`config.mk`:
```
export PLATFORM = asap7
export DESIGN_NAME = store_buffer
export DESIGN_NICKNAME = d
export VERILOG_FILES = /design/src/rtl/store_buffer_pkg.sv /design/src/rtl/sb_fwd_match.sv /design/src/rtl/store_buffer.sv
export SDC_FILE = /design/constraint.sdc
export NUM_CORES = 1
export LEC_CHECK = 0
export CAP_MARGIN = 20
export CORE_MARGIN = 3
export CORE_UTILIZATION = 50
export CORNER = BC
export CTS_CLUSTER_SIZE = 14
export DETAILED_ROUTE_END_ITERATION = 7
export DONT_BUFFER_PORTS = 1
export PLACE_DENSITY = 0.78
export SLEW_MARGIN = 15
export SYNTH_ARGS = -nofsm -noshare
export SYNTH_HDL_FRONTEND = slang
export SYNTH_SLANG_ARGS = --single-unit
```
`constraint.sdc`:
```
# times in ps, capacitances in fF
create_clock -name clk -period 690 [get_ports clk]
set_input_delay 34.5 -clock clk [delete_from_list [all_inputs] [get_ports clk]]
set_output_delay 34.5 -clock clk [all_outputs]
set_load 2 [all_outputs]
```
`src/rtl/store_buffer_pkg.sv`:
```
// store_buffer_pkg: shared widths and drain FSM encoding for the store buffer
package store_buffer_pkg;

    localparam int ARCH_BITS     = 32;
    localparam int SB_SLOTS      = 4;
    localparam int SB_IDX_BITS   = 2;
    localparam int BYTE_IDX_BITS = 2;
    localparam int SB_TAG_BITS   = ARCH_BITS - BYTE_IDX_BITS;

    typedef enum logic {
        S_IDLE = 1'b0,
        S_REQ  = 1'b1
    } sb_state_e;

endpackage

```
`src/rtl/sb_fwd_match.sv`:
```
// sb_fwd_match: youngest-match priority scan over the buffered word tags
//   i_tags  : per-slot word tags (address with byte offset stripped)
//   i_head  : oldest slot index
//   i_count : number of valid slots, scanned from i_head upward
//   i_key   : word tag of the load being looked up
//   o_match : some valid slot holds i_key
//   o_idx   : slot of the youngest such entry
module sb_fwd_match #(
    parameter int N  = 4,
    parameter int IB = 2,
    parameter int TW = 30
) (
    input  logic [TW-1:0] i_tags [N],
    input  logic [IB-1:0] i_head,
    input  logic [IB:0]   i_count,
    input  logic [TW-1:0] i_key,
    output logic          o_match,
    output logic [IB-1:0] o_idx
);

    // Walking oldest to youngest lets later hits overwrite earlier ones; the
    // IB-bit index sum wraps naturally because N is a power of two.
    always_comb begin
        o_match = 1'b0;
        o_idx   = i_head;
        for (int k = 0; k < N; k++) begin
            if ((IB + 1)'(k) < i_count && i_tags[i_head + IB'(k)] == i_key) begin
                o_match = 1'b1;
                o_idx   = i_head + IB'(k);
            end
        end
    end

endmodule

```
`src/rtl/store_buffer.sv`:
```
// store_buffer: post-commit store FIFO draining to the dCache with load forwarding
//   push/pushAddr/pushData/pushByte : committed store from the ROB
//   full/empty/overflow             : occupancy status, overflow is sticky
//   memReq/memAddr/memData/memByte  : head store offered to the dCache
//   memAck                          : dCache took the head store
//   lookupReq/lookupAddr            : load forwarding query
//   lookupHit/lookupData/lookupAddrOut/lookupByte : youngest matching store
module store_buffer
    import store_buffer_pkg::*;
(
    input  logic                 clk,
    input  logic                 rst,
    input  logic                 push,
    input  logic [ARCH_BITS-1:0] pushAddr,
    input  logic [ARCH_BITS-1:0] pushData,
    input  logic                 pushByte,
    output logic                 full,
    output logic                 empty,
    output logic                 overflow,
    output logic                 memReq,
    output logic [ARCH_BITS-1:0] memAddr,
    output logic [ARCH_BITS-1:0] memData,
    output logic                 memByte,
    input  logic                 memAck,
    input  logic                 lookupReq,
    input  logic [ARCH_BITS-1:0] lookupAddr,
    output logic                 lookupHit,
    output logic [ARCH_BITS-1:0] lookupData,
    output logic [ARCH_BITS-1:0] lookupAddrOut,
    output logic                 lookupByte
);

    localparam int CW = SB_IDX_BITS + 1;

    logic [ARCH_BITS-1:0]   r_addr [SB_SLOTS];
    logic [ARCH_BITS-1:0]   r_data [SB_SLOTS];
    logic [SB_SLOTS-1:0]    r_byte;
    logic [SB_IDX_BITS-1:0] r_head;
    logic [SB_IDX_BITS-1:0] r_tail;
    logic [CW-1:0]          r_count;
    sb_state_e              r_state;
    logic                   r_overflow;

    logic [CW-1:0]          w_count_nxt;
    logic                   w_push_ok;
    logic                   w_pop;
    logic                   w_match;
    logic [SB_IDX_BITS-1:0] w_sel;
    logic [SB_TAG_BITS-1:0] w_tags [SB_SLOTS];
    logic                   w_unused;

    assign full        = r_count == CW'(SB_SLOTS);
    assign empty       = r_count == '0;
    assign w_push_ok   = push && !full;
    assign w_pop       = r_state == S_REQ && memAck;
    assign w_count_nxt = r_count + CW'(w_push_ok) - CW'(w_pop);

    // Entry payloads carry no reset; validity is tracked by head/count alone.
    always_ff @(posedge clk) begin
        if (w_push_ok) begin
            r_addr[r_tail] <= pushAddr;
            r_data[r_tail] <= pushData;
            r_byte[r_tail] <= pushByte;
        end
    end

    always_ff @(posedge clk) begin
        if (rst) begin
            r_head     <= '0;
            r_tail     <= '0;
            r_count    <= '0;
            r_state    <= S_IDLE;
            r_overflow <= 1'b0;
        end else begin
            r_count <= w_count_nxt;
            if (w_push_ok) r_tail <= r_tail + 1'b1;
            if (w_pop) r_head <= r_head + 1'b1;
            if (push && full) r_overflow <= 1'b1;
            // Stay in S_REQ across acks while entries remain, giving bubble-free drain.
            r_state <= (r_state == S_IDLE) ? (r_count != '0 ? S_REQ : S_IDLE)
                                           : (w_pop && w_count_nxt == '0 ? S_IDLE : S_REQ);
        end
    end

    assign overflow = r_overflow;
    assign memReq   = r_state == S_REQ;
    assign memAddr  = r_addr[r_head];
    assign memData  = r_data[r_head];
    assign memByte  = r_byte[r_head];

    for (genvar g = 0; g < SB_SLOTS; g++) begin : g_tag
        assign w_tags[g] = r_addr[g][ARCH_BITS-1:BYTE_IDX_BITS];
    end

    sb_fwd_match #(
        .N  (SB_SLOTS),
        .IB (SB_IDX_BITS),
        .TW (SB_TAG_BITS)
    ) u_fwd (
        .i_tags  (w_tags),
        .i_head  (r_head),
        .i_count (r_count),
        .i_key   (lookupAddr[ARCH_BITS-1:BYTE_IDX_BITS]),
        .o_match (w_match),
        .o_idx   (w_sel)
    );

    // Forwarding compares whole words only; the byte offset does not take part.
    assign w_unused      = ^lookupAddr[BYTE_IDX_BITS-1:0];
    assign lookupHit     = lookupReq && w_match;
    assign lookupData    = r_data[w_sel];
    assign lookupAddrOut = r_addr[w_sel];
    assign lookupByte    = r_byte[w_sel];

endmodule

```
Word-level counts from Yosys, hierarchy flattened
Memory sizes are Yosys's and may differ from the RTL's. A register that Yosys moved wholly into a read port is not among the register bits.
Cells that the tools add are included.
{"block": "word_totals", "memories": 2, "reg_bits": 13, "ram_bits": 256, "out_inout_bits": 135}
{"block": "op_classes", "addsub": 6, "n_reduce_logical": 14, "mux": 35, "n_eq_ne": 5, "n_bitwise": 4, "magnitude_cmp": 12}
{"name": "r_addr", "words": 4, "width": 32, "rd": 6, "rd_ports_with_merged_regs": 1, "write_ports": 1, "line": "store_buffer.sv:35", "text": "logic [ARCH_BITS-1:0] r_addr [SB_SLOTS];"}
{"name": "r_data", "words": 4, "width": 32, "rd": 2, "rd_ports_with_merged_regs": 1, "write_ports": 1, "line": "store_buffer.sv:36", "text": "logic [ARCH_BITS-1:0] r_data [SB_SLOTS];"}
{"cell": "$bmux 30 s2", "count": 4}
{"cell": "$mux 30", "count": 8}
{"cell": "$eq 30x30->1", "count": 4}
{"cell": "$mux 2", "count": 7}
{"cell": "$ge 3x3->1 const B", "count": 4}
{"cell": "$mux 1", "count": 12}
{"cell": "$not 2->3", "count": 4}
{"cell": "$logic_and 1x1->1", "count": 10}
{"cell": "$lt 2x3->1 const B", "count": 3}
{"cell": "$logic_not 3->1", "count": 2}
{"cell": "$lt 1x3->1 const A", "count": 2}
{"cell": "$lt 2x3->1 const A", "count": 2}
{"cell": "$add 2x1->2 const B", "count": 2}
{"cell": "$add 2x2->2 const B", "count": 2}
{"cell": "$bmux 1 s2", "count": 2}
{"cell": "$bwmux 4", "count": 1}
{"cell": "$add 3x1->3", "count": 1}
{"cell": "$eq 3x3->1 const B", "count": 1}
{"cell": "$reduce_bool 3->1", "count": 1}
{"cell": "$sub 3x1->3", "count": 1}
{"cell": "$demux 1 s2", "count": 1}
{"cell": "$ge 2x1->1 const B", "count": 1}
{"cell": "$logic_not 1->1", "count": 1}

Logic depth before layout (Yosys ltp)
Gate-level depths: netlist of run 1.
{"block": "depth", "ltp_word": 12, "ltp_mapped": 16, "mapped_depth_nobuf": 11}

Modules after synthesis
Synthesis of run 1 repeated with hierarchy kept, for this count alone.
{"block": "unflattened", "hier_cells": 2762, "hier_area_um2": 309.125}
{"mod": "store_buffer", "area_per_inst_um2": 222.185, "cells_each": 1901, "n_inst": 1}
{"mod": "sb_fwd_match", "area_per_inst_um2": 86.941, "cells_each": 861, "n_inst": 1}

Least setup slack after synthesis of run 1
Ideal clock, no wire load.
{"block": "synth_path", "path_type": "flip-flop to output port", "start": "reg r_head[0]", "end": "out lookupAddrOut[10]", "stages_incl_launch_ff": 17, "path_buffers": 5, "t_required_ps": 655.5, "arrival_ps": 363.3, "path_slack_ps": 292.2, "path_cell_list": "DFFHQNx1 -> BUFx6f -> BUFx2 -> BUFx3 -> NAND2x1 -> OA21x2 -> AO21x1 -> XNOR2x2 -> OR5x1 -> OR4x1 -> NOR3x1 -> OA31x2 -> XNOR2x1 -> BUFx4f -> BUFx2 -> OR3x1 -> AND4x2"}
{"block": "synth_between", "elab_chain_len": 11, "word_cells_on_any_way": 25, "cone_classes": "3 x add/sub; 3 x eq/ne; 12 x mux; 3 x bitwise; 3 x reduce/logical; 1 x memory"}
{"item": "start: declaration", "line": "store_buffer.sv:38", "text": "logic [SB_IDX_BITS-1:0] r_head;"}
{"item": "start signal: assignment", "line": "store_buffer.sv:77", "text": "if (w_pop) r_head <= r_head + 1'b1;"}
{"item": "$add 2x1->2", "line": "sb_fwd_match.sv:27, sb_fwd_match.sv:29"}
{"item": "$not 2->3 (implied by the code)", "line": "sb_fwd_match.sv:27", "text": "if ((IB + 1)'(k) < i_count && i_tags[i_head + IB'(k)] == i_key) begin"}
{"item": "$bmux 30 s2", "line": "sb_fwd_match.sv:27"}
{"item": "$mux 30 (implied by the code) (2 in a row)", "line": "sb_fwd_match.sv:27"}
{"item": "$eq 30x30->1", "line": "sb_fwd_match.sv:27"}
{"item": "$logic_and 1x1->1", "line": "sb_fwd_match.sv:27"}
{"item": "$mux 2 (2 in a row)", "line": "sb_fwd_match.sv:27"}
{"item": "$mux 2 *", "line": "sb_fwd_match.sv:27"}
{"item": "$mem_v2 4x32 *"}
{"item": "end: declaration", "line": "store_buffer.sv:29", "text": "output logic [ARCH_BITS-1:0] lookupAddrOut,"}
Mark *: on every way between the ends. The rest lies on a longest branch, timed or not. The select of a mux whose other input is x is not followed.

Final worst setup path of run 1
{"block": "layout_path", "start": "reg r_head[0]", "end": "out lookupAddrOut[26]"}
Same word-level chain as after synthesis.

==> results of run 1 <==
[placed cells by master (no fill, tap or decap), types with 18 or more instances in the layout]
cell type,synthesis,final
BUFx16f,0,22
AND3x1,27,23
NOR2x1,295,295
OA21x2,62,62
OAI22x1,20,20
XNOR2x2,75,77
AND2x2,192,192
OA211x2,112,112
INVx1,294,293
OR3x1,285,285
DFFHQNx1,271,267
XOR2x2,18,18
OR5x1,18,18
AND4x2,60,60
AO21x1,511,511
BUFx6f,3,18
OR2x2,23,23
NAND2x1,149,149
BUFx2,206,341
[metrics by stage]
stage | setup TNS, ps | hold slack, ps | power (mW) | cells
2_1_floorplan | 0 | 29.2 | 3.79 | 2799
6_report | -3.86 | 0.985 | 4.87 | 3140
3_5_place_dp | 0 | 31.5 | 4.15 | 2769
4_1_cts | 0 | 0.0533 | 4.84 | 3134
3_3_place_gp | 0 | 30.8 | 4.12 | 2769
5_1_grt | 0 | 0.366 | 5.01 | 3140
[what timing repair did]
item / in CTS / in global routing
hold buffers: 331 / 1
endpoints found under the hold margin: 271 / 1
gates resized for setup: 0 / 5
setup endpoints to repair: 0 / 47
[power by group through the flow]
stage                     Clock (mW)  Combinational, mW  Sequential (mW)
after floorplan                    0               2.39             1.40
after global placement             0               2.66             1.46
after detailed placement           0               2.69             1.46
after CTS                      0.542               2.85             1.45
after global routing           0.562               2.98             1.47
final                          0.542               2.88             1.45
[synth_stat cells, types with 2 or more instances]
| library cell | number |
|---|---|
| AO21x1 | 511 |
| NOR2x1 | 295 |
| INVx1 | 294 |
| OR3x1 | 285 |
| DFFHQNx1 | 271 |
| BUFx2 | 206 |
| AND2x2 | 192 |
| NAND2x1 | 149 |
| OA211x2 | 112 |
| XNOR2x2 | 75 |
| OA21x2 | 62 |
| AND4x2 | 60 |
| AND3x1 | 27 |
| BUFx3 | 27 |
| OR2x2 | 23 |
| OAI22x1 | 20 |
| OR5x1 | 18 |
| XOR2x2 | 18 |
| AOI21x1 | 17 |
| OR4x1 | 17 |
| AO22x1 | 14 |
| AND4x1 | 12 |
| AOI211x1 | 12 |
| OAI21x1 | 12 |
| AO221x1 | 11 |
| NOR3x1 | 11 |
| AND5x1 | 10 |
| AO32x1 | 8 |
| AO211x2 | 7 |
| BUFx4f | 3 |
| BUFx6f | 3 |
| OA22x2 | 3 |
| AO222x2 | 2 |
| NAND3x1 | 2 |
| OA222x2 | 2 |
| XNOR2x1 | 2 |
[routing by layer]
layer	routed length [µm]	share of wire [%]
M7	11	0.12
M6	26	0.28
M5	563	6.1
M4	1490	16
M3	4390	48
M2	2690	29
[worst max-delay path, cell delays in order, from the launching register on]
cell and delay [ps]:
DFFHQNx3 52, BUFx6f 22, BUFx16f 44, AND2x2 27, AO21x1 30, AO22x1 27, OR4x1 24, OR5x1 37
OR4x1 34, OR3x1 23, OA31x2 29, XNOR2x2 27, BUFx6f 21, BUFx6f 32, OR3x1 17, AND4x2 30
[cell type report]
| class | instances | share of cell area (%) |
|---|---|---|
| Timing Repair Buffer | 364 | 8.65 |
| Tap cell | 180 | 1.59 |
| Multi-Input combinational cell | 1996 | 59.5 |
| Clock buffer | 32 | 2.30 |
| Clock inverter | 2 | 0.150 |
| Inverter | 295 | 3.91 |
| Sequential cell | 271 | 23.9 |
[registers in the layout (all words and copies together) (netlist names), named ones only]
| register | flops |
|---|---|
| memReq | 1 |
| overflow | 1 |
| r_addr | 128 |
| r_byte | 4 |
| r_count | 3 |
| r_data | 128 |
| r_head | 2 |
| r_tail | 2 |
[cell families after synthesis]
group | synth area share [%]
AO/OA/AOI/OAI | 26.2
buffers and inverters | 10.2
AND/OR/NAND/NOR | 32.7
adder cells (fa/ha/maj) | 0.0667
XOR/XNOR | 4.99
flip-flops | 25.8
[how the worst max path moves through the flow]
| stage | cells past startpoint | from | to |
|---|---|---|---|
| 4_1_cts | 13 | r_head[1] | lookupAddrOut[30] |
| 6_report | 15 | r_head[0] | lookupAddrOut[26] |
| 2_1_floorplan | 16 | r_head[0] | lookupAddrOut[10] |
| 3_5_place_dp | 13 | r_head[1] | lookupAddrOut[30] |
| 5_1_grt | 14 | r_head[1] | lookupAddrOut[26] |
| 3_3_place_gp | 13 | r_head[1] | lookupAddrOut[25] |
==> impl_metrics.yaml, run 1 <==
outcome:
  outcome: "finished with violations"
  violations: "max-slew violations, negative setup slack"
timing:
  finalMaxSlewViolations: 35
  finalHoldViolations: 0
  period_minus_slack_ps: 691
  worst_pin_slew_ps: 355
  max_slew_margin_pct: -11.0
  finalSetupViolCount: 5
  setup_slack_ps: -1.33
  grt_setup_unrepaired: "false"
  fmaxAchievable_mhz: 1450
  finalCritPeriodShare_pct: 100
  skew_ps: 10.1
final_layout:
  register_area_um2: 79.1
  multi_input_area_um2: 197
  area_delta_synth_final_pct: 8.03
  fin_nets: 3054
  diodes: 0
  final_layout_size_suffix_gt1_share_pct: 32.7
  fin_area_um2: 331
  fin_util_pct: 55.2
  fillers: 2858
logic_synthesis:
  synth-seq-cells: 271
  synthCells: 2799
  yosysWarningCount: 1
  yosys-top-cells-area: "DFFHQNx1 (26%), AO21x1 (15%), NOR2x1 (8.4%), OR3x1 (8.1%), AND2x2 (5.5%)"
  synth_top_area_share_pct: 25.8
  synth_top_area_cell: "DFFHQNx1"
  avgSynthCellArea_um2: 0.109
  netlist_area_um2: 306
  ys.flop_type: "DFFHQNx1"
  ys_types: 42
  syn-num-nets: 2902
  synth-seq-area-share_pct: 25.8
  async_reset_ff_share_pct: 0
hold_path:
  whs_path_depth: 4
  hold_end: "r_addr[2][7]"
  hold_start: "pushAddr[7]"
  min_path_type: "input port to register"
power_and_ir_drop:
  sw_frac_of_total_pct: 39.8
  p_leak_nw: 217
  cell_internal_pwr_mw: 2.93
  pwr-share-comb_pct: 59.1
  ir_drop_v: 0.00373
  clock_power_share_pct: 11.1
  power_frac_seq_pct: 29.8
  p_sw_mw: 1.94
  powerDensity_nw_per_um2: 14700
clocking:
  cts.sinks: 271
  clk_latency_ps: 75
  clockBufferDepth: 3
  clk_pin_slew_ps: 12
  cts-root-buf: "BUFx8"
  cts_setup_buffers: 0
  cts_tree: "built"
  cts_max_level: 1
  cts_buffers: 23
detailed_routing:
  post_drt_wl_per_cell_um: 2.92
  drt_pass1_iterations: 4
  vias: 26389
  drt_wl_total_um: 9170
  ant_nets: 0
  drt-initial-drc-count: 600
  drc: 0
  vias_per_cell: 8.40
grt:
  grt-ovfl-total: 0
  grt_pass1_vias: 23566
  grt_usage_pct: 11.0
  gr-usage-m4_pct: 5.07
  top_usage_layer: "M3"
  grt_pass1_wl_um: 13200
  grt_max_degree: 155
  grt_use_m3_pct: 22.7
  grt.m2_usage_pct: 21.8
placement:
  gp_congestion: 0.676
  place_area_um2: 297
  numPortBuffers: 0
  dp_slack_ps: 110
  hpwl_um: 6210
die:
  die_w_um: 30.7
  initial_utilization_pct: 51.1
  die_area_um2: 945
  core-area_um2: 600
  num_rows: 90
  io-pin-count: 237
  fp.dieH_um: 30.7
worst_setup_path:
  timing.rr.start: "r_count[2]"
  r2r-end: "r_byte[3]"
  path_max_fanout: 64
  rr_worst_depth: 8
  crit_arrival_ps: 657
  worst-r2r-setup-slack_ps: 255
  worst_setup_path_end_kind: "output pin"
  worst_setup_path_start_kind: "register"
  required_ps: 656
  worstSetupPathType: "register to output pin"
run:
  drv_cap: 0
No activity file was read; power rests on OpenSTA's default activity.
==> inputs of run 2 (changes only) <==
- PLACE_DENSITY: 0.78 -> 0.7
- clock period: 690 -> 840 ps (I/O delays scaled with it)
==> run 2 against run 1 <==
Net effect:
- the run now ends clean
- clock skew is 2.2 ps lower
- critical path depth is 2 lower
- register-to-register slack improved by 160 ps
- clock power decreased by 16%
- flip-flop and latch count unchanged
- largest cell class unchanged
==> impl_metrics.yaml, run 2 (synthesis results as in run 1) <==
outcome:
  outcome: "completed"
detailed_routing:
  drt_pass1_iterations: 4
  drt-initial-drc-count: 701
  drt_wl_total_um: 9050
  drc: 0
  vias: 25440
  vias_per_cell: 8.33
  ant_nets: 0
  post_drt_wl_per_cell_um: 2.96
final_layout:
  final_layout_size_suffix_gt1_share_pct: 30.8
  stdcell_count: 3055
  reg_top3: "r_addr x128, r_data x128, r_byte x4"
  final_common_cell: "AO21x1"
  multi_input_area_um2: 196
  fin_area_um2: 324
  area_delta_synth_final_pct: 5.77
  final_cell_mix: "AO21x1 (511), NOR2x1 (295), INVx1 (293), OR3x1 (285), DFFHQNx1 (267)"
  diodes: 0
  fillers: 3115
  fin_nets: 2970
  register_area_um2: 79.1
timing:
  grt_setup_unrepaired: "false"
  finalCritPeriodShare_pct: 87.0
  finalMaxSlewViolations: 0
  max_slew_margin_pct: 25.4
  worst_pin_slew_ps: 239
  fmaxAchievable_mhz: 1370
  finalHoldViolations: 0
  period_minus_slack_ps: 731
  fin_setup_tns_ps: 0
  finalSetupViolCount: 0
  hold_slack_ps: 2.98
  skew_ps: 7.88
clocking:
  clk_pin_slew_ps: 11
  cts.sinks: 271
  cts_max_level: 1
  cts_tree: "built"
  clk_latency_ps: 72
  cts_setup_buffers: 0
  holdBufCountCts: 252
  post_cts_resize_count: 0
  cts-root-buf: "BUFx8"
  clockBufferDepth: 3
  cts_buffers: 23
grt:
  grt_pass1_vias: 22401
  grt_max_degree: 131
  grt-ovfl-total: 0
  grt_pass1_wl_um: 13000
  grt_usage_pct: 10.9
hold_path:
  min_path_type: "input port to register"
  hold_start: "pushAddr[8]"
die:
  die_area_um2: 945
  core-area_um2: 600
  die_w_um: 30.7
  initial_utilization_pct: 51.1
  num_rows: 90
  fp.dieH_um: 30.7
  io-pin-count: 237
worst_setup_path:
  critPathBufInv: 3
  worstSetupPathType: "register to output pin"
  required_ps: 798
  critical_path.top_delay_family: "simple AND/OR/NAND/NOR gates"
  path_max_fanout: 69
  crit_arrival_ps: 689
  slowest_stage: "DFFHQNx3"
  startpoint: "r_head[1]"
  cp_common_cell: "OR3x1"
  worst_setup_path_end_kind: "output pin"
  cp_slowest_stage_delay_ps: 81
  cp_cell_sequence: "INVx2, BUFx6f, OA211x2, OR3x1, AO22x1, OR5x1, OR3x1, NOR3x1, OAI22x1, XNOR2x2, BUFx6f, OR3x1, AND4x2"
  timing.rr.start: "r_count[2]"
  worst_setup_path_start_kind: "register"
placement:
  place_area_um2: 297
  gp_congestion: 0.687
  numPortBuffers: 0
  dp.cells: 2768
  hpwl_um: 6300
power_and_ir_drop:
  ir_drop_v: 0.00356
  powerDensity_nw_per_um2: 12200
  p_leak_nw: 212
run:
  drv_cap: 0
-- run 2: final cells by class --
type                    count  area share, %
multi-input cells        1994           60.6
flip-flops and latches    271           24.4
repair buffers            282           6.83
inverters                 295           4.00
clock buffers              32           2.46
well taps                 180           1.62
clock inverters             1         0.0225
-- run 2: worst reg2reg max path: cells and delay by family (launching register included) --
kind / cells / stage delay, ps
compound gates: 1 / 15
buf+inv: 4 / 183
flops: 1 / 51
simple gates: 4 / 169
-- run 2: worst paths after layout --
kind                                     endpoint  slack [ps]  cells past startpoint
worst min register to register             memReq          41                      1
worst max register to register      r_data[3][28]         412                      9
worst min-delay path                 r_addr[1][8]           3                      3
worst max-delay path            lookupAddrOut[10]         109                     13
-- run 2: power by group --
| group | internal (mW) | leakage (nW) | switching (mW) | total (mW) |
|---|---|---|---|---|
| Sequential | 0.919 | 41.8 | 0.271 | 1.19 |
| Clock | 0.262 | 7.83 | 0.191 | 0.453 |
| Combinational | 1.20 | 162 | 1.10 | 2.30 |
-- run 2: stage by stage --
stage          setup slack [ps]  util (%)  total power, mW
2_1_floorplan               435         -             3.12
3_3_place_gp                219      49.5             3.38
3_5_place_dp                217      49.5             3.40
4_1_cts                     134      53.9             3.94
5_1_grt                     108      54.0             4.06
6_report                    109      54.0             3.94
-- run 2: routing by layer --
metal	track usage (%)	share of wire, %	routed length (µm)
M4	5.10	15	1380
M6	0	0	0
M5	3.64	5.6	504
M3	22.1	47	4240
M7	0	0	0
M2	22.4	32	2930
==> inputs of run 3 (changes only) <==
- PLACE_DENSITY: 0.7 -> 0.68
==> run 3 against run 2 <==
Net effect:
- hold slack improved by 0.23 ps
- clock-buffer cell count is the same
- setup slack worse by 53 ps
- clock power fell by 2%
- core utilization grew 0.080 points
- power is 0.14% lower
- clock skew shrank 1.3 ps
- final cell count up 0.16%
- sequential power barely moved
- fmax fell by 6.8%
- critical endpoint is now lookupData[10]
- largest power group unchanged
==> impl_metrics.yaml, run 3 (synthesis results as in run 1) <==
final_layout:
  final_layout_size_suffix_gt1_share_pct: 30.9
  final_common_cell: "AO21x1"
  area_delta_synth_final_pct: 5.92
  fin_nets: 2974
  reg_top3: "r_addr x128, r_data x128, r_byte x4"
  final_cell_mix: "AO21x1 (511), NOR2x1 (295), INVx1 (293), OR3x1 (285), BUFx2 (269)"
  diodes: 0
detailed_routing:
  vias_per_cell: 8.28
  drt-initial-drc-count: 608
  drt_wl_total_um: 8990
  drt_pass1_iterations: 4
  ant_nets: 0
  vias: 25330
  post_drt_wl_per_cell_um: 2.94
  drc: 0
timing:
  worst_pin_slew_ps: 267
  period_minus_slack_ps: 784
  finalCritPeriodShare_pct: 93.3
  hold_slack_ps: 3.21
  grt_setup_unrepaired: "false"
  max_slew_margin_pct: 16.7
  finalMaxSlewViolations: 0
  finalHoldViolations: 0
  fmaxAchievable_mhz: 1280
  skew_ps: 6.56
  fin_setup_tns_ps: 0
  finalSetupViolCount: 0
die:
  fp.dieH_um: 30.7
  die_area_um2: 945
  core-area_um2: 600
  num_rows: 90
  die_w_um: 30.7
  initial_utilization_pct: 51.1
  io-pin-count: 237
clocking:
  cts_max_level: 1
  clockBufferDepth: 3
  cts_buffers: 23
  clk_latency_ps: 71
  cts_tree: "built"
  clk_pin_slew_ps: 11
  cts-root-buf: "BUFx8"
  cts.sinks: 271
grt:
  grt_max_degree: 110
  grt_pass1_vias: 22326
  grt_usage_pct: 10.8
  grt-ovfl-total: 0
  grt_pass1_wl_um: 12900
power_and_ir_drop:
  ir_drop_v: 0.00309
  p_leak_nw: 212
  powerDensity_nw_per_um2: 12100
worst_setup_path:
  worstSetupPathType: "register to output pin"
  worst_setup_path_end_kind: "output pin"
  timing.rr.start: "r_count[2]"
  crit_end: "lookupData[10]"
  worst_setup_path_start_kind: "register"
  r2r-end: "r_addr[0][2]"
  rr_worst_depth: 8
  crit_arrival_ps: 742
  required_ps: 798
  worst-r2r-setup-slack_ps: 400
  startpoint: "r_head[1]"
  path_max_fanout: 68
placement:
  hpwl_um: 6190
  gp_congestion: 0.653
  numPortBuffers: 0
hold_path:
  min_path_type: "input port to register"
outcome:
  outcome: "completed"
run:
  drv_cap: 0
run 3: cell count changes in the layout (fill, tap and decap cells not counted):
cell	previous run	this run
BUFx2	260	269
BUFx3	17	13
AND3x1	24	23
AND3x2	0	1
BUFx16f	22	23
BUFx24	1	0
BUFx6f	11	10
CKINVDCx6p67	0	1
INVx3	2	1
INVx8	0	1
run 3: stage by stage:
stage	cells	worst slack, ps	utilization [%]	area (µm²)	power [mW]
after floorplan	2799	435	-	306	3.12
after global placement	2763	180	49.4	296	3.39
after detailed placement	2764	177	49.5	297	3.41
after CTS	3054	99.3	53.9	323	3.94
after global routing	3060	57.4	54.1	324	4.05
final	3060	56.1	54.1	324	3.93
run 3: how the worst min path moves through the flow:
| stage | start | end | slack, ps | cells past startpoint |
|---|---|---|---|---|
| 6_report | pushAddr[16] | r_addr[1][16] | 3 | 3 |
| 3_5_place_dp | rst | r_tail[0] | 38 | 1 |
| 2_1_floorplan | rst | r_tail[0] | 37 | 1 |
| 5_1_grt | pushAddr[16] | r_addr[1][16] | 0.4 | 3 |
| 4_1_cts | pushAddr[14] | r_addr[0][14] | 0.09 | 3 |
| 3_3_place_gp | rst | r_tail[0] | 38 | 1 |
run 3: critical path, stage by stage, from the launching register on:
cell,delay (ps)
DFFHQNx3,83
INVx2,73
BUFx6f,45
OA211x2,57
OA21x2,22
AO221x1,24
OR4x1,29
NOR3x1,14
AND3x1,21
OA31x2,25
XNOR2x2,63
BUFx6f,39
OR3x1,40
AND4x2,17
run 3: area by class of cell:
cell class,count,area [µm²]
clock inverters,2,0.496
flip-flops and latches,271,79.1
fillers,3177,275
inverters,295,12.9
clock buffers,32,7.60
multi-input cells,1994,196
well taps,180,5.25
repair buffers,286,22.5
run 3: report_power, final:
group	internal (mW)	switching, mW
clock network	0.251	0.194
registers	0.920	0.271
logic	1.20	1.10
run 3: layer usage:
metal | wire, µm | track usage, % | vias up
M7 | 0 | 0 | -
M6 | 1 | 0 | 0
M5 | 453 | 3.31 | 4
M4 | 1250 | 4.79 | 276
M3 | 4340 | 22.5 | 1799
M2 | 2940 | 22.0 | 13633
M1 | - | - | 9618
run 3: timing repair:
action,in CTS,in global routing
setup buffers,0,0
resized for setup,0,0
hold endpoints to repair,271,6
hold buffers,256,4
